**src/rtl/minisys_pkg.sv**
```systemverilog
// Shared types and decode helpers for the memory/IO access path.
package minisys_pkg;

  typedef enum logic [1:0] {IDLE, RD_WAIT, IO_WAIT, DONE} state_t;

  typedef enum logic [1:0] {BYTE, HALF, WORD} size_t;

  // IO space is the top 1 KiB of the address map (addr[31:10] all ones).
  localparam logic [21:0] IO_REGION = '1;

  function automatic logic in_io_region(input logic [31:0] a);
    return a[31:10] == IO_REGION;
  endfunction

  function automatic size_t decode_size(input logic do_byte, input logic do_half);
    if (do_byte) return BYTE;
    if (do_half) return HALF;
    return WORD;
  endfunction

  function automatic logic is_aligned(input size_t sz, input logic [1:0] lane);
    case (sz)
      BYTE:    return 1'b1;
      HALF:    return !lane[0];
      default: return lane == 2'b00;
    endcase
  endfunction

endpackage

```
**src/rtl/lane_steer.sv**
```systemverilog
// Byte-lane steering for stores and lane extraction with sign/zero extension for loads.
module lane_steer
  import minisys_pkg::*;
(
  input  size_t       size,
  input  logic [1:0]  lane,
  input  logic [31:0] data,
  input  logic        sign_ext,
  output logic [3:0]  wen,
  output logic [31:0] st_data,
  output logic [31:0] ld_data
);

  logic [7:0]  byte_sel;
  logic [15:0] half_sel;

  always_comb begin
    byte_sel = data[7:0];
    case (lane)
      2'd1:    byte_sel = data[15:8];
      2'd2:    byte_sel = data[23:16];
      2'd3:    byte_sel = data[31:24];
      default: byte_sel = data[7:0];
    endcase
    half_sel = lane[1] ? data[31:16] : data[15:0];

    wen     = '1;
    st_data = data;
    ld_data = data;
    case (size)
      BYTE: begin
        wen     = 4'b0001 << lane;
        st_data = {4{data[7:0]}};
        ld_data = {{24{sign_ext & byte_sel[7]}}, byte_sel};
      end
      HALF: begin
        wen     = lane[1] ? 4'b1100 : 4'b0011;
        st_data = {2{data[15:0]}};
        ld_data = {{16{sign_ext & half_sel[15]}}, half_sel};
      end
      default: begin
        wen     = '1;
        st_data = data;
        ld_data = data;
      end
    endcase
  end

endmodule

```
**src/rtl/mem_io_access_unit.sv**
```systemverilog
// Responder for CPU memory/IO requests: drives data RAM and IO bus, stalls on loads and IO.
module mem_io_access_unit
  import minisys_pkg::*;
#(
  parameter int unsigned RAM_AW     = 14,
  parameter int unsigned IO_TIMEOUT = 15
) (
  input  logic              clock,
  input  logic              reset,
  input  logic              mem_read,
  input  logic [3:0]        mem_write,
  input  logic              io_read,
  input  logic              io_write,
  input  logic              do_byte,
  input  logic              do_half,
  input  logic              do_signed,
  input  logic [31:0]       addr,
  input  logic [31:0]       wdata,
  output logic [31:0]       rdata,
  output logic              done,
  output logic              stall,
  output logic              err,
  output logic [RAM_AW-1:0] ram_addr,
  output logic [3:0]        ram_wen,
  output logic [31:0]       ram_wdata,
  input  logic [31:0]       ram_rdata,
  output logic [9:0]        io_addr,
  output logic              io_rd,
  output logic              io_wr,
  output logic [31:0]       io_wdata,
  input  logic [31:0]       io_rdata,
  input  logic              io_ack
);

  state_t      state;
  size_t       sz_in, sz_q, sz_mux;
  logic [1:0]  lane_q, lane_mux;
  logic        sgn_q, sgn_mux;
  logic [31:0] din_mux, st_data, ld_data;
  logic [3:0]  st_wen;
  logic [7:0]  cnt;
  logic        req_ld, req_st, req_io, aligned_in, in_idle;
  logic        unused_addr;

  assign req_ld      = mem_read;
  assign req_st      = |mem_write;
  assign req_io      = io_read | io_write;
  assign sz_in       = decode_size(do_byte, do_half);
  assign aligned_in  = is_aligned(sz_in, addr[1:0]);
  assign in_idle     = reset && (state == IDLE);
  assign unused_addr = ^addr;

  // One steering unit serves both directions: live request fields while idle
  // (store steering), registered fields while waiting (load extraction).
  always_comb begin
    sz_mux   = sz_q;
    lane_mux = lane_q;
    sgn_mux  = sgn_q;
    din_mux  = (state == IO_WAIT) ? io_rdata : ram_rdata;
    if (state == IDLE) begin
      sz_mux   = sz_in;
      lane_mux = addr[1:0];
      sgn_mux  = do_signed;
      din_mux  = wdata;
    end
  end

  lane_steer u_steer (
    .size    (sz_mux),
    .lane    (lane_mux),
    .data    (din_mux),
    .sign_ext(sgn_mux),
    .wen     (st_wen),
    .st_data (st_data),
    .ld_data (ld_data)
  );

  assign ram_addr  = reset ? addr[RAM_AW+1:2] : '0;
  assign ram_wdata = in_idle ? st_data : '0;
  assign ram_wen   = (in_idle && req_st && !req_io && aligned_in) ? st_wen : '0;
  assign stall     = reset && ((state == IDLE && aligned_in && (req_io || (req_ld && !req_st)))
                               || state == RD_WAIT || state == IO_WAIT);

  always_ff @(posedge clock or negedge reset) begin
    if (!reset) begin
      state    <= IDLE;
      rdata    <= '0;
      done     <= 1'b0;
      err      <= 1'b0;
      io_rd    <= 1'b0;
      io_wr    <= 1'b0;
      io_addr  <= '0;
      io_wdata <= '0;
      sz_q     <= WORD;
      lane_q   <= '0;
      sgn_q    <= 1'b0;
      cnt      <= '0;
    end else begin
      done <= 1'b0;
      err  <= 1'b0;
      case (state)
        IDLE: begin
          if ((req_io || req_st || req_ld) && !aligned_in) begin
            rdata <= '0;
            err   <= 1'b1;
            done  <= 1'b1;
            state <= DONE;
          end else if (req_io) begin
            io_addr  <= addr[9:0];
            io_wdata <= st_data;
            io_rd    <= io_read;
            io_wr    <= io_write && !io_read;
            sz_q     <= sz_in;
            lane_q   <= addr[1:0];
            sgn_q    <= do_signed;
            cnt      <= '0;
            state    <= IO_WAIT;
          end else if (req_ld && !req_st) begin
            sz_q   <= sz_in;
            lane_q <= addr[1:0];
            sgn_q  <= do_signed;
            state  <= RD_WAIT;
          end
        end
        RD_WAIT: begin
          rdata <= ld_data;
          done  <= 1'b1;
          state <= DONE;
        end
        IO_WAIT: begin
          if (io_ack) begin
            if (io_rd) rdata <= ld_data;
            io_rd <= 1'b0;
            io_wr <= 1'b0;
            done  <= 1'b1;
            state <= DONE;
          end else if (cnt == 8'(IO_TIMEOUT - 1)) begin
            io_rd <= 1'b0;
            io_wr <= 1'b0;
            rdata <= '0;
            err   <= 1'b1;
            done  <= 1'b1;
            state <= DONE;
          end else begin
            cnt <= cnt + 8'd1;
          end
        end
        default: state <= IDLE;
      endcase
    end
  end

endmodule

```
**config.mk**
```make
export PLATFORM = ihp-sg13g2
export DESIGN_NAME = mem_io_access_unit
export DESIGN_NICKNAME = d
export VERILOG_FILES = /design/src/rtl/minisys_pkg.sv /design/src/rtl/lane_steer.sv /design/src/rtl/mem_io_access_unit.sv
export SDC_FILE = /design/constraint.sdc
export NUM_CORES = 1
export LEC_CHECK = 0
export BUFFER_PORTS_ARGS = -buffer_cell sg13g2_buf_2
export CAP_MARGIN = 30
export CORE_MARGIN = 18
export CORE_UTILIZATION = 45
export DETAILED_ROUTE_END_ITERATION = 6
export GPL_TIMING_DRIVEN = 0
export PLACE_DENSITY = 0.75
export REMOVE_ABC_BUFFERS = 1
export SYNTH_ARGS = -nofsm -noshare
export SYNTH_HDL_FRONTEND = slang
export SYNTH_SLANG_ARGS = --single-unit
```
**constraint.sdc**
```tcl
create_clock -name clock -period 2.5 [get_ports clock]
set_clock_uncertainty 0.15 [all_clocks]
set_input_delay 0.5 -clock clock [delete_from_list [all_inputs] [get_ports clock]]
set_output_delay 0.5 -clock clock [all_outputs]
set_load 0.02 [all_outputs]
```
==> results by group, run 1 <==
GRT
  • First-pass GRT wire length: 48.70 mm
  • Vias in the first global route: about 6400
  • Largest net degree at the start of global routing: 17
  • GRT Residual Overflow: 0
  • Gr usage total: 0.1210
  • Initial antenna violation count: 0

Setup path
  • Worst R2R Setup Slack: ~280 ps
  • WP data arrival: roughly 1700 ps
  • Critical path class: reg2out
  • Reg2reg end: rdata[18]
  • CP required: around 1900 ps
  • R2R depth: 11
  • CP max FO: 8
  • CP endpoint kind: output port
  • Startpoint Class: flip-flop
  • Reg2reg start: state[0]

Clocking
  • TritonCTS clock tree: done
  • H-Tree Level Count: 4
  • Clock latency on the worst-skew pair: roughly 300 ps
  • Worst-path clk slew: ~30 ps
  • Clock sinks: 93
  • Clk buf depth: 2
  • Root Buffer: buf_8
  • Number of buffers created by CTS: 17

Hold path
  • Worst Hold Endpoint: io_addr[1]
  • Hold depth: 2
  • Hold Startpoint: io_addr[1]
  • Hold Path Class: reg2reg

Timing
  • Max Slew Vio Count: 0
  • RSZ-0062 raised after global routing: no
  • Max Clk Rate: between 0.4 and 0.5 GHz
  • Max-fanout violation count: 1
  • Worst Max-Slew Pin Slew: between 300 and 400 ps
  • Final setup fails: 0
  • Hold Slack: between 100 and 150 ps
  • Final hold viol count: 0
  • Fin crit share: 0.9457
  • Final worst path period need: ~2400 ps
  • Worst slew margin: 0.8685

Final layout
  • Antenna Diode Count: 0
  • Area Overhead vs Synth: 30.80%
  • Share of cells above drive strength 1: 0.3156
  • Final net count: approximately 1200
  • Post-route cell area: between 10000 and 15000 um2
  • Fin cells: 1033

Routing
  • Wire length on Metal3: between 15 and 20 mm
  • WL final: 33.38 mm
  • Drt pass-1 iters: 5
  • Metal2 wire length: roughly 17 mm
  • Metal4 wire length: approximately 1.2 mm
  • # DRC: 0
  • DR vias: approximately 6400
  • DRT antenna net count: 0
  • Top Layer Used: Metal5
  • Wire per inst: 32.32 um
  • Routed vias/inst: just over 6
  • Initial drt markers: roughly 380

Placement
  • IO buf count: roughly 250
  • Detailed placement HPWL: 27.18 mm
  • Placed inst area: between 10000 and 15000 um2
  • Placed instance count: 1015
  • Gpl congestion: about 0.6

Power
  • Lkg Pwr: 674.6 nW
  • Comb power frac: 0.471
  • Sequential group share of total power: 0.359
  • Net Sw Frac: 0.3724
  • Worst VDD drop: roughly 9000 uV
  • Clock network power share: 0.171
  • Pwr Density: roughly 600 nW/um2
  • Internal: 0.005283 W
  • Switching power: around 0.0031 W

Synth
  • Synth warn: 1
  • Avg Inst Size Synth: approximately 15 um2
  • Synth Instances: around 730
  • FF+latch count, synth: 93
  • Synth cell types: 33
  • Sequential share of the synthesized area: 0.4252
  • Mapped cell area: roughly 11000 um2

Floorplanning
  • Initial core utilization: 0.4614
  • Die ar.: between 30000 and 40000 um2
  • Core area: 23220 um2
  • Tap Count: 0
  • Rows: 40
  • Ports: between 200 and 300
  • Chip width: about 190 um
  • Die Y: 190.3 um

Outcome
  • Outcome: finished, violations left
  • Failing checks: fanout limit

Run
  • Max-cap violations: 0
cells in the mapped netlist (all sizes together):
cell / number / area share
a21o: 20 / 0.024
nand2: 84 / 0.057
mux4: 1 / 0.0036
nor2: 93 / 0.064
nor2b: 13 / 0.011
inv: 14 / 0.0071
buf: 59 / 0.058
nor3: 11 / 0.011
nand4: 4 / 0.0041
a21oi: 58 / 0.050
nand2b: 15 / 0.013
or3: 6 / 0.0071
nand3b: 2 / 0.0024
nor4: 2 / 0.0020
o21ai: 97 / 0.082
dfrbpq: 93 / 0.43
or2: 3 / 0.0025
a221oi: 2 / 0.0027
or4: 3 / 0.0041
xnor2: 2 / 0.0027
mux2: 51 / 0.087
nand3: 23 / 0.019
a22oi: 10 / 0.010
and2: 59 / 0.050
worst max-delay path by stage:
stage	from	to	slack (ps)
finish	state[0]	ram_wen[2]	140
global route	state[1]	ram_wdata[28]	8
CTS	state[1]	ram_wdata[30]	-3
detailed placement	state[0]	rdata[19]	-570
global placement	state[1]	io_wdata[13]	-2250
floorplan	state[1]	cnt[7]	-860
power by group through the flow:
stage	clock network, W	logic, W	registers (W)
4_1_cts	0.00145	0.00392	0.00300
2_1_floorplan	0	0.00193	0.00334
3_3_place_gp	0	0.00342	0.00314
3_5_place_dp	0	0.00382	0.00301
6_report	0.00144	0.00396	0.00302
5_1_grt	0.00150	0.00431	0.00306
repair_timing:
action / 4_1_cts / 5_1_grt
pin swaps: 1 / 0
resized for setup: 43 / 13
hold buffers: 0 / 0
setup endpoints to repair: 64 / 36
setup buffers: 2 / 1
critical path, cell delays in order, from the launching register on:
cell	delay [ps]
dfrbpq_2	210
buf_8	100
or2_2	210
mux2_2	180
buf_1	210
nand2_2	230
a21oi_1	120
nor2_1	50
buf_2	100
layer usage:
| metal | vias up | track usage |
|---|---|---|
| Metal5 | - | 0 |
| Metal4 | 2 | 0.002347 |
| Metal3 | 189 | 0.2005 |
| Metal2 | 3026 | 0.2912 |
| Metal1 | 3148 | - |
cells by family after synthesis:
family / count (synthesis) / synth area share
and+or+nand+nor: 318 / 0.2476
buffers and inverters: 73 / 0.06553
xor gates and xnor gates: 2 / 0.002709
muxes: 52 / 0.09076
DFF: 93 / 0.4252
AOI/OAI and AO/OA: 187 / 0.1683
cell type report:
type,instances,area [um2]
Clock buffer,17,749.3
Multi-Input combinational cell,559,5498
Inverter,14,78.02
Clock inverter,3,16.33
Fill cell,1259,9208
Timing Repair Buffer,347,3115
Sequential cell,93,4560
cells in the final DEF (no fill, tap or decap), types with 15 or more instances in the layout:
cell | Yosys | routed
a21oi_1 | 57 | 52
and2_1 | 59 | 59
nor2_1 | 91 | 91
nand3_1 | 23 | 23
buf_1 | 28 | 61
dfrbpq_1 | 93 | 91
mux2_1 | 46 | 46
o21ai_1 | 97 | 97
buf_16 | 1 | 16
nand2b_1 | 15 | 15
a21o_1 | 20 | 20
nand2_1 | 83 | 82
buf_2 | 19 | 275
inv_1 | 14 | 16
state kept, by name, summed over array words and instances, names as in the netlist:
name / flops
state: 2
sgn_q: 1
io_wr: 1
cnt: 8
io_wdata: 32
done: 1
io_rd: 1
err: 1
rdata: 32
sz_q: 2
lane_q: 2
io_addr: 10
metrics by stage:
stage	power [W]	TNS [ps]	utilization	setup WS [ps]
floorplan	0.005265	-47110	-	-856.4
global placement	0.006558	-209050	0.5333	-2254
detailed placement	0.006829	-16760	0.5633	-573.9
CTS	0.008373	-3.059	0.6013	-3.059
global route	0.008867	0	0.6035	8.222
finish	0.008418	0	0.6035	135.9
Power figures use the tool's default switching activity.
==> run 2: changes to the inputs <==
- CORE_UTILIZATION: 45 -> 55
- PLACE_DENSITY: 0.75 -> 0.89
==> results by group, run 2 (same netlist as run 1, synthesis figures left out) <==
Floorplanning
  • Rows: 36 (was 40)
  • Die ar.: 30830 um2 (was 36220 um2)
  • Die Y: 175.6 um (was 190.3 um)
  • Tap Count: 0 (unchanged)
  • Chip width: 175.6 um (was 190.3 um)
  • Core area: 18940 um2 (was 23220 um2)
  • Initial core utilization: 0.5657 (was 0.4614)
  • Ports: 270 (unchanged)

Routing
  • Routed vias/inst: 6.233 (was 6.162)
  • DR vias: 6514 (was 6365)
  • Wire length on Metal3: 15.14 mm (was 15.57 mm)
  • WL final: 33.13 mm (was 33.38 mm)
  • Initial drt markers: 453 (was 379)
  • DRT antenna net count: 0 (unchanged)
  • Wire per inst: 31.70 um (was 32.32 um)
  • Drt pass-1 iters: 5 (unchanged)
  • Metal4 wire length: 1.830 mm (was 1.238 mm)
  • Metal2 wire length: 16.08 mm (was 16.55 mm)
  • # DRC: 0 (unchanged)

Clocking
  • Clk buf depth: 2 (unchanged)
  • H-Tree Level Count: 4 (unchanged)
  • TritonCTS clock tree: done (unchanged)
  • Hold_buf cts: 0 (unchanged)
  • Clock latency on the worst-skew pair: 290 ps (was 300 ps)
  • Number of buffers created by CTS: 17 (unchanged)
  • Root Buffer: buf_8 (unchanged)
  • Worst-path clk slew: 30 ps (about the same)
  • Clock sinks: 93 (unchanged)

Timing
  • Max Clk Rate: 0.4177 GHz (was 0.4230 GHz)
  • Max Slew Vio Count: 0 (unchanged)
  • Final worst path period need: 2394 ps (was 2364 ps)
  • Worst Max-Slew Pin Slew: 381.8 ps (was 329.7 ps)
  • Final hold viol count: 0 (unchanged)
  • Final setup fails: 0 (unchanged)
  • Worst slew margin: 0.8477 (was 0.8685)
  • Final WS setup: 105.7 ps (was 135.9 ps)
  • Max-fanout violation count: 1 (unchanged)
  • Fin crit share: 0.9577 (was 0.9457)

Final layout
  • Final net count: 1185 (was 1173)
  • Commonest non-fill, non-tap cells in the layout: buf_2, o21ai_1, nor2_1, dfrbpq_1, buf_1 (was buf_2, o21ai_1, nor2_1, dfrbpq_1, nand2_1)
  • Antenna Diode Count: 0 (unchanged)
  • Fin cells: 1045 (was 1033)
  • Sequential standard cell area: 4560 um2 (unchanged)
  • Top Registers: io_wdata (32), rdata (32), io_addr (10) (unchanged)
  • Commonest non-fill, non-tap cell in the layout: buf_2 (unchanged)
  • Area Overhead vs Synth: 31.15% (was 30.80%)
  • Core Util, Final: 0.7420 (was 0.6035)
  • Number of fill cells: 908 (was 1259)
  • Share of cells above drive strength 1: 0.2967 (was 0.3156)
  • Area of the multi-input gates: 5474 um2 (was 5498 um2)

Outcome
  • Failing checks: fanout limit (unchanged)
  • Outcome: finished, violations left (unchanged)

Setup path
  • Startpoint Class: input port (was flip-flop)
  • CP endpoint kind: output port (unchanged)
  • Critical path class: in2out (was reg2out)
  • CP required: 1850 ps (about the same)
  • WP data arrival: 1740 ps (was 1710 ps)
  • CP Launch Point: reset (was state[0])
  • CP max FO: 8 (unchanged)
  • Reg2reg start: state[1] (was state[0])
  • R2R depth: 10 (was 11)

Hold path
  • Hold Path Class: reg2reg (unchanged)
  • Hold Startpoint: io_wdata[0] (was io_addr[1])
  • Hold depth: 2 (unchanged)

Placement
  • Placed instance count: 1021 (was 1015)
  • Gpl congestion: 0.5797 (was 0.5974)
  • Detailed placement HPWL: 26.51 mm (was 27.18 mm)
  • DP Worst Slack: -616.5 ps (was -573.9 ps)
  • IO buf count: 253 (unchanged)

Power
  • Pwr Density: 599.0 nW/um2 (was 600.6 nW/um2)
  • Worst VDD drop: 29190 uV (was 8969 uV)
  • Lkg Pwr: 406.9 nW (was 674.6 nW)

GRT
  • Largest net degree at the start of global routing: 17 (unchanged)
  • First-pass GRT wire length: 48.80 mm (was 48.70 mm)
  • GRT Residual Overflow: 0 (unchanged)
  • Initial antenna violation count: 0 (unchanged)
  • Gr usage total: 0.1408 (was 0.1210)
  • Vias in the first global route: 6449 (was 6383)

Run
  • Max-cap violations: 0 (unchanged)
==> run 2: cell count changes in the layout (fill, tap and decap cells not counted), sizes merged <==
cell / delta
buf: +12
==> run 2: worst paths after layout <==
path | end | slack, ps
max reg2reg | rdata[22] | 220
max | ram_wen[0] | 110
min reg2reg | io_wdata[0] | 130
min | io_wdata[0] | 130
min in group asynchronous | rdata[7] | 340
max in group asynchronous | io_addr[3] | 1120
==> run 2: per-layer routing <==
layer	part of all wire	track usage	vias to the layer above
Metal2	0.49	0.3467	3039
Metal5	0.0025	0	-
Metal3	0.46	0.2250	296
Metal4	0.055	0.006175	7
Metal1	-	-	3172
==> run 2: critical path, stage by stage <==
cell     delay (ps)
buf_2           140
buf_8           130
buf_4           130
nand2_1          70
buf_2           120
buf_4           130
nor3_1          140
nand2_2         110
nor3_1          120
buf_2           140
==> run 2: final cells by class <==
type	instances	area share
clock buffers	17	0.05332
multi-input cells	559	0.3895
flip-flops and latches	93	0.3244
clock inverters	3	0.001162
inverters	14	0.005422
repair buffers	359	0.2262
==> run 2: repair_timing <==
item | 4_1_cts | 5_1_grt
setup buffers | 1 | 9
endpoints found under the setup margin | 52 | 28
pin swaps | 2 | 1
resized for setup | 30 | 8
==> run 2: through the flow <==
step / cell area [um2] / power, W / hold WS [ps] / setup TNS, ps
2_1_floorplan: 10090 / 0.005265 / 138.1 / -47110
3_3_place_gp: 12390 / 0.006480 / 120.3 / -189590
3_5_place_dp: 13130 / 0.006785 / 124.7 / -11910
4_1_cts: 13960 / 0.008313 / 132.7 / 0
5_1_grt: 14050 / 0.008835 / 143.4 / -5.429
6_report: 14050 / 0.008419 / 131.7 / 0
==> run 2: power breakdown <==
| group | internal, W | switching, W |
|---|---|---|
| clock network | 0.000960 | 0.000473 |
| logic | 0.00149 | 0.00247 |
| registers | 0.00282 | 0.000202 |
==> run 3: changes to the inputs <==
- CORE_UTILIZATION: 55 -> 51
- CTS_BUF_LIST: unset -> sg13g2_buf_4 sg13g2_buf_8
- PLACE_DENSITY: 0.89 -> 0.83
- clock period: 2.5 -> 2.6 ns (I/O delays scaled with it)
==> results by group, run 3 (same netlist as run 1, synthesis figures left out) <==
Setup path
  • Worst R2R Setup Slack: 250 ps (was 220 ps)
  • Crit path cell chain: buf_2 -> buf_8 -> buf_4 -> buf_4 -> nand2_2 -> buf_2 -> nor3_1 -> nand2_1 -> nor3_1 -> buf_2 (was buf_2 -> buf_8 -> buf_4 -> nand2_1 -> buf_2 -> buf_4 -> nor3_1 -> nand2_2 -> nor3_1 -> buf_2)
  • WP buf/inv: 6 (unchanged)
  • CP endpoint kind: output port (unchanged)
  • Critical path class: in2out (unchanged)
  • CP delay by family, top: buffers and inverters (unchanged)
  • Slowest library cell on the worst path: buf_2 (unchanged)
  • Startpoint Class: input port (unchanged)
  • Reg2reg start: state[1] (unchanged)
  • Reg2reg end: rdata[30] (was rdata[22])
  • WP data arrival: 1820 ps (was 1740 ps)
  • CP max FO: 8 (unchanged)
  • Worst path max stage delay: 160 ps (was 140 ps)
  • CP required: 1930 ps (was 1850 ps)
  • R2R depth: 10 (unchanged)
  • Most common cell on crit path: buf_2 (unchanged)

Timing
  • RSZ-0062 raised after global routing: no
  • Max Slew Vio Count: 0 (unchanged)
  • Final setup fails: 0 (unchanged)
  • Worst Max-Slew Pin Slew: 357.6 ps (was 381.8 ps)
  • Hold Slack: 131.7 ps (about the same)
  • Final worst path period need: ~2500 ps
  • Fin crit share: 0.9584
  • Max Clk Rate: roughly 0.40 GHz
  • Max-fanout violation count: 1 (unchanged)
  • Worst slew margin: 0.8574 (was 0.8477)
  • Final hold viol count: 0 (unchanged)

Power
  • Lkg Pwr: 536.3 nW (was 406.9 nW)
  • Switching power: 0.002928 W (was 0.003142 W)
  • Pwr Density: 551.8 nW/um2 (was 599.0 nW/um2)
  • Clock network power share: 0.113 (was 0.170)
  • Internal: 0.004562 W (was 0.005277 W)
  • Worst VDD drop: 7528 uV (was 29190 uV)
  • Sequential group share of total power: 0.390 (was 0.359)
  • Net Sw Frac: 0.3908 (was 0.3732)
  • Comb power frac: 0.497 (was 0.470)

Routing
  • Metal4 wire length: 1.721 mm (was 1.830 mm)
  • WL final: 32.86 mm (was 33.13 mm)
  • Initial drt markers: 440 (was 453)
  • Wire length on Metal3: 15.60 mm (was 15.14 mm)
  • Drt pass-1 iters: 5 (unchanged)
  • Metal2 wire length: 15.54 mm (was 16.08 mm)
  • # DRC: 0 (unchanged)
  • Wire per inst: 31.84 um (was 31.70 um)
  • Top Layer Used: Metal4 (was Metal5)
  • DRT antenna net count: 0 (unchanged)
  • DR vias: 6353 (was 6514)
  • Routed vias/inst: 6.156 (was 6.233)

Hold path
  • Hold depth: 2 (unchanged)
  • Worst Hold Endpoint: io_wdata[17] (was io_wdata[0])
  • Hold Startpoint: io_wdata[17] (was io_wdata[0])
  • Hold Path Class: reg2reg (unchanged)

Placement
  • Gpl congestion: 0.5928 (was 0.5797)
  • IO buf count: 253 (unchanged)
  • Placed inst area: 13090 um2 (was 13130 um2)
  • Detailed placement HPWL: 26.87 mm (was 26.51 mm)

Clocking
  • Worst-path clk slew: 30 ps (about the same)
  • Clk buf depth: 2 (unchanged)
  • Clock latency on the worst-skew pair: 230 ps (was 290 ps)
  • Number of buffers created by CTS: 17 (unchanged)
  • Root Buffer: buf_8 (unchanged)
  • Setup bufs post-CTS: 0 (was 1)
  • Clock sinks: 93 (unchanged)
  • H-Tree Level Count: 4 (unchanged)
  • TritonCTS clock tree: done (unchanged)

Floorplanning
  • Ports: 270 (unchanged)
  • Tap Count: 0 (unchanged)
  • Chip width: 181.0 um (was 175.6 um)
  • Die Y: 181.0 um (was 175.6 um)
  • Core area: 20750 um2 (was 18940 um2)
  • Initial core utilization: 0.5163 (was 0.5657)
  • Die ar.: 32740 um2 (was 30830 um2)
  • Rows: 38 (was 36)

GRT
  • Gr usage total: 0.1314 (was 0.1408)
  • GRT Residual Overflow: 0 (unchanged)
  • First-pass GRT wire length: 48.43 mm (was 48.80 mm)
  • Vias in the first global route: 6253 (was 6449)
  • Largest net degree at the start of global routing: 17 (unchanged)
  • Initial antenna violation count: 0 (unchanged)

Final layout
  • Post-route cell area: 13580 um2 (was 14050 um2)
  • Area Overhead vs Synth: 26.68% (was 31.15%)
  • Antenna Diode Count: 0 (unchanged)
  • Commonest non-fill, non-tap cells in the layout: buf_2, o21ai_1, nor2_1, dfrbpq_1, nand2_1 (was buf_2, o21ai_1, nor2_1, dfrbpq_1, buf_1)
  • Number of fill cells: 1078 (was 908)
  • Share of cells above drive strength 1: 0.2984 (was 0.2967)
  • Final net count: 1172 (was 1185)
  • Top Registers: io_wdata (32), rdata (32), io_addr (10) (unchanged)
  • Commonest non-fill, non-tap cell in the layout: buf_2 (unchanged)

Run
  • Max-cap violations: 0 (unchanged)

Outcome
  • Outcome: finished, violations left (unchanged)
  • Failing checks: fanout limit (unchanged)
-- run 3: worst min-delay path, stage by stage, from the launching register on --
cell and delay [ps]:
dfrbpq_1 180, nand2_1 30, o21ai_1 40
-- run 3: worst max path at each step --
stage / end / startpoint / slack [ps] / cells after the start
floorplan: cnt[7] / state[1] / -760 / 5
global placement: io_wdata[19] / state[1] / -2060 / 3
detailed placement: ram_wdata[24] / reset / -640 / 11
CTS: ram_wdata[24] / state[1] / 10 / 11
global route: ram_wen[0] / reset / 3 / 10
finish: ram_wen[0] / reset / 110 / 10
-- run 3: stage by stage --
step | total power, W | util | std cells | setup slack (ps) | setup TNS (ps)
2_1_floorplan | 0.005063 | - | 666 | -756.4 | -39920
3_3_place_gp | 0.006279 | 0.5968 | 919 | -2062 | -186640
3_5_place_dp | 0.006567 | 0.6307 | 1016 | -635.6 | -14250
4_1_cts | 0.007443 | 0.6526 | 1033 | 9.533 | 0
5_1_grt | 0.007913 | 0.6541 | 1032 | 3.252 | 0
6_report | 0.007490 | 0.6541 | 1032 | 108.0 | 0
-- run 3: power by group through the flow --
stage                     combinational (W)  clock [W]  sequential, W
after floorplan                     0.00185          0        0.00321
after global placement              0.00326          0        0.00302
after detailed placement            0.00366          0        0.00290
after CTS                           0.00367   0.000854        0.00292
after global routing                0.00405   0.000904        0.00296
final                               0.00372   0.000847        0.00292
-- run 3: final cells by class --
cell class              instances  area, um2  share of cell area
clock buffers                  17      401.0             0.02954
clock inverters                 3      16.33            0.001203
inverters                      14      76.20            0.005613
multi-input cells             559       5481              0.4038
flip-flops and latches         93       4560              0.3359
repair buffers                346       3041              0.2240
-- run 3: layer usage --
metal / track usage / vias to the layer above
Metal1: - / 3142
Metal2: 0.3184 / 2936
Metal3: 0.2180 / 275
Metal4: 0.0008206 / 0
Metal5: 0 / -
-- run 3: what timing repair did --
action / 4_1_cts / 5_1_grt
gates resized for setup: 19 / 13
hold buffers: 0 / 0
setup endpoints to repair: 42 / 17
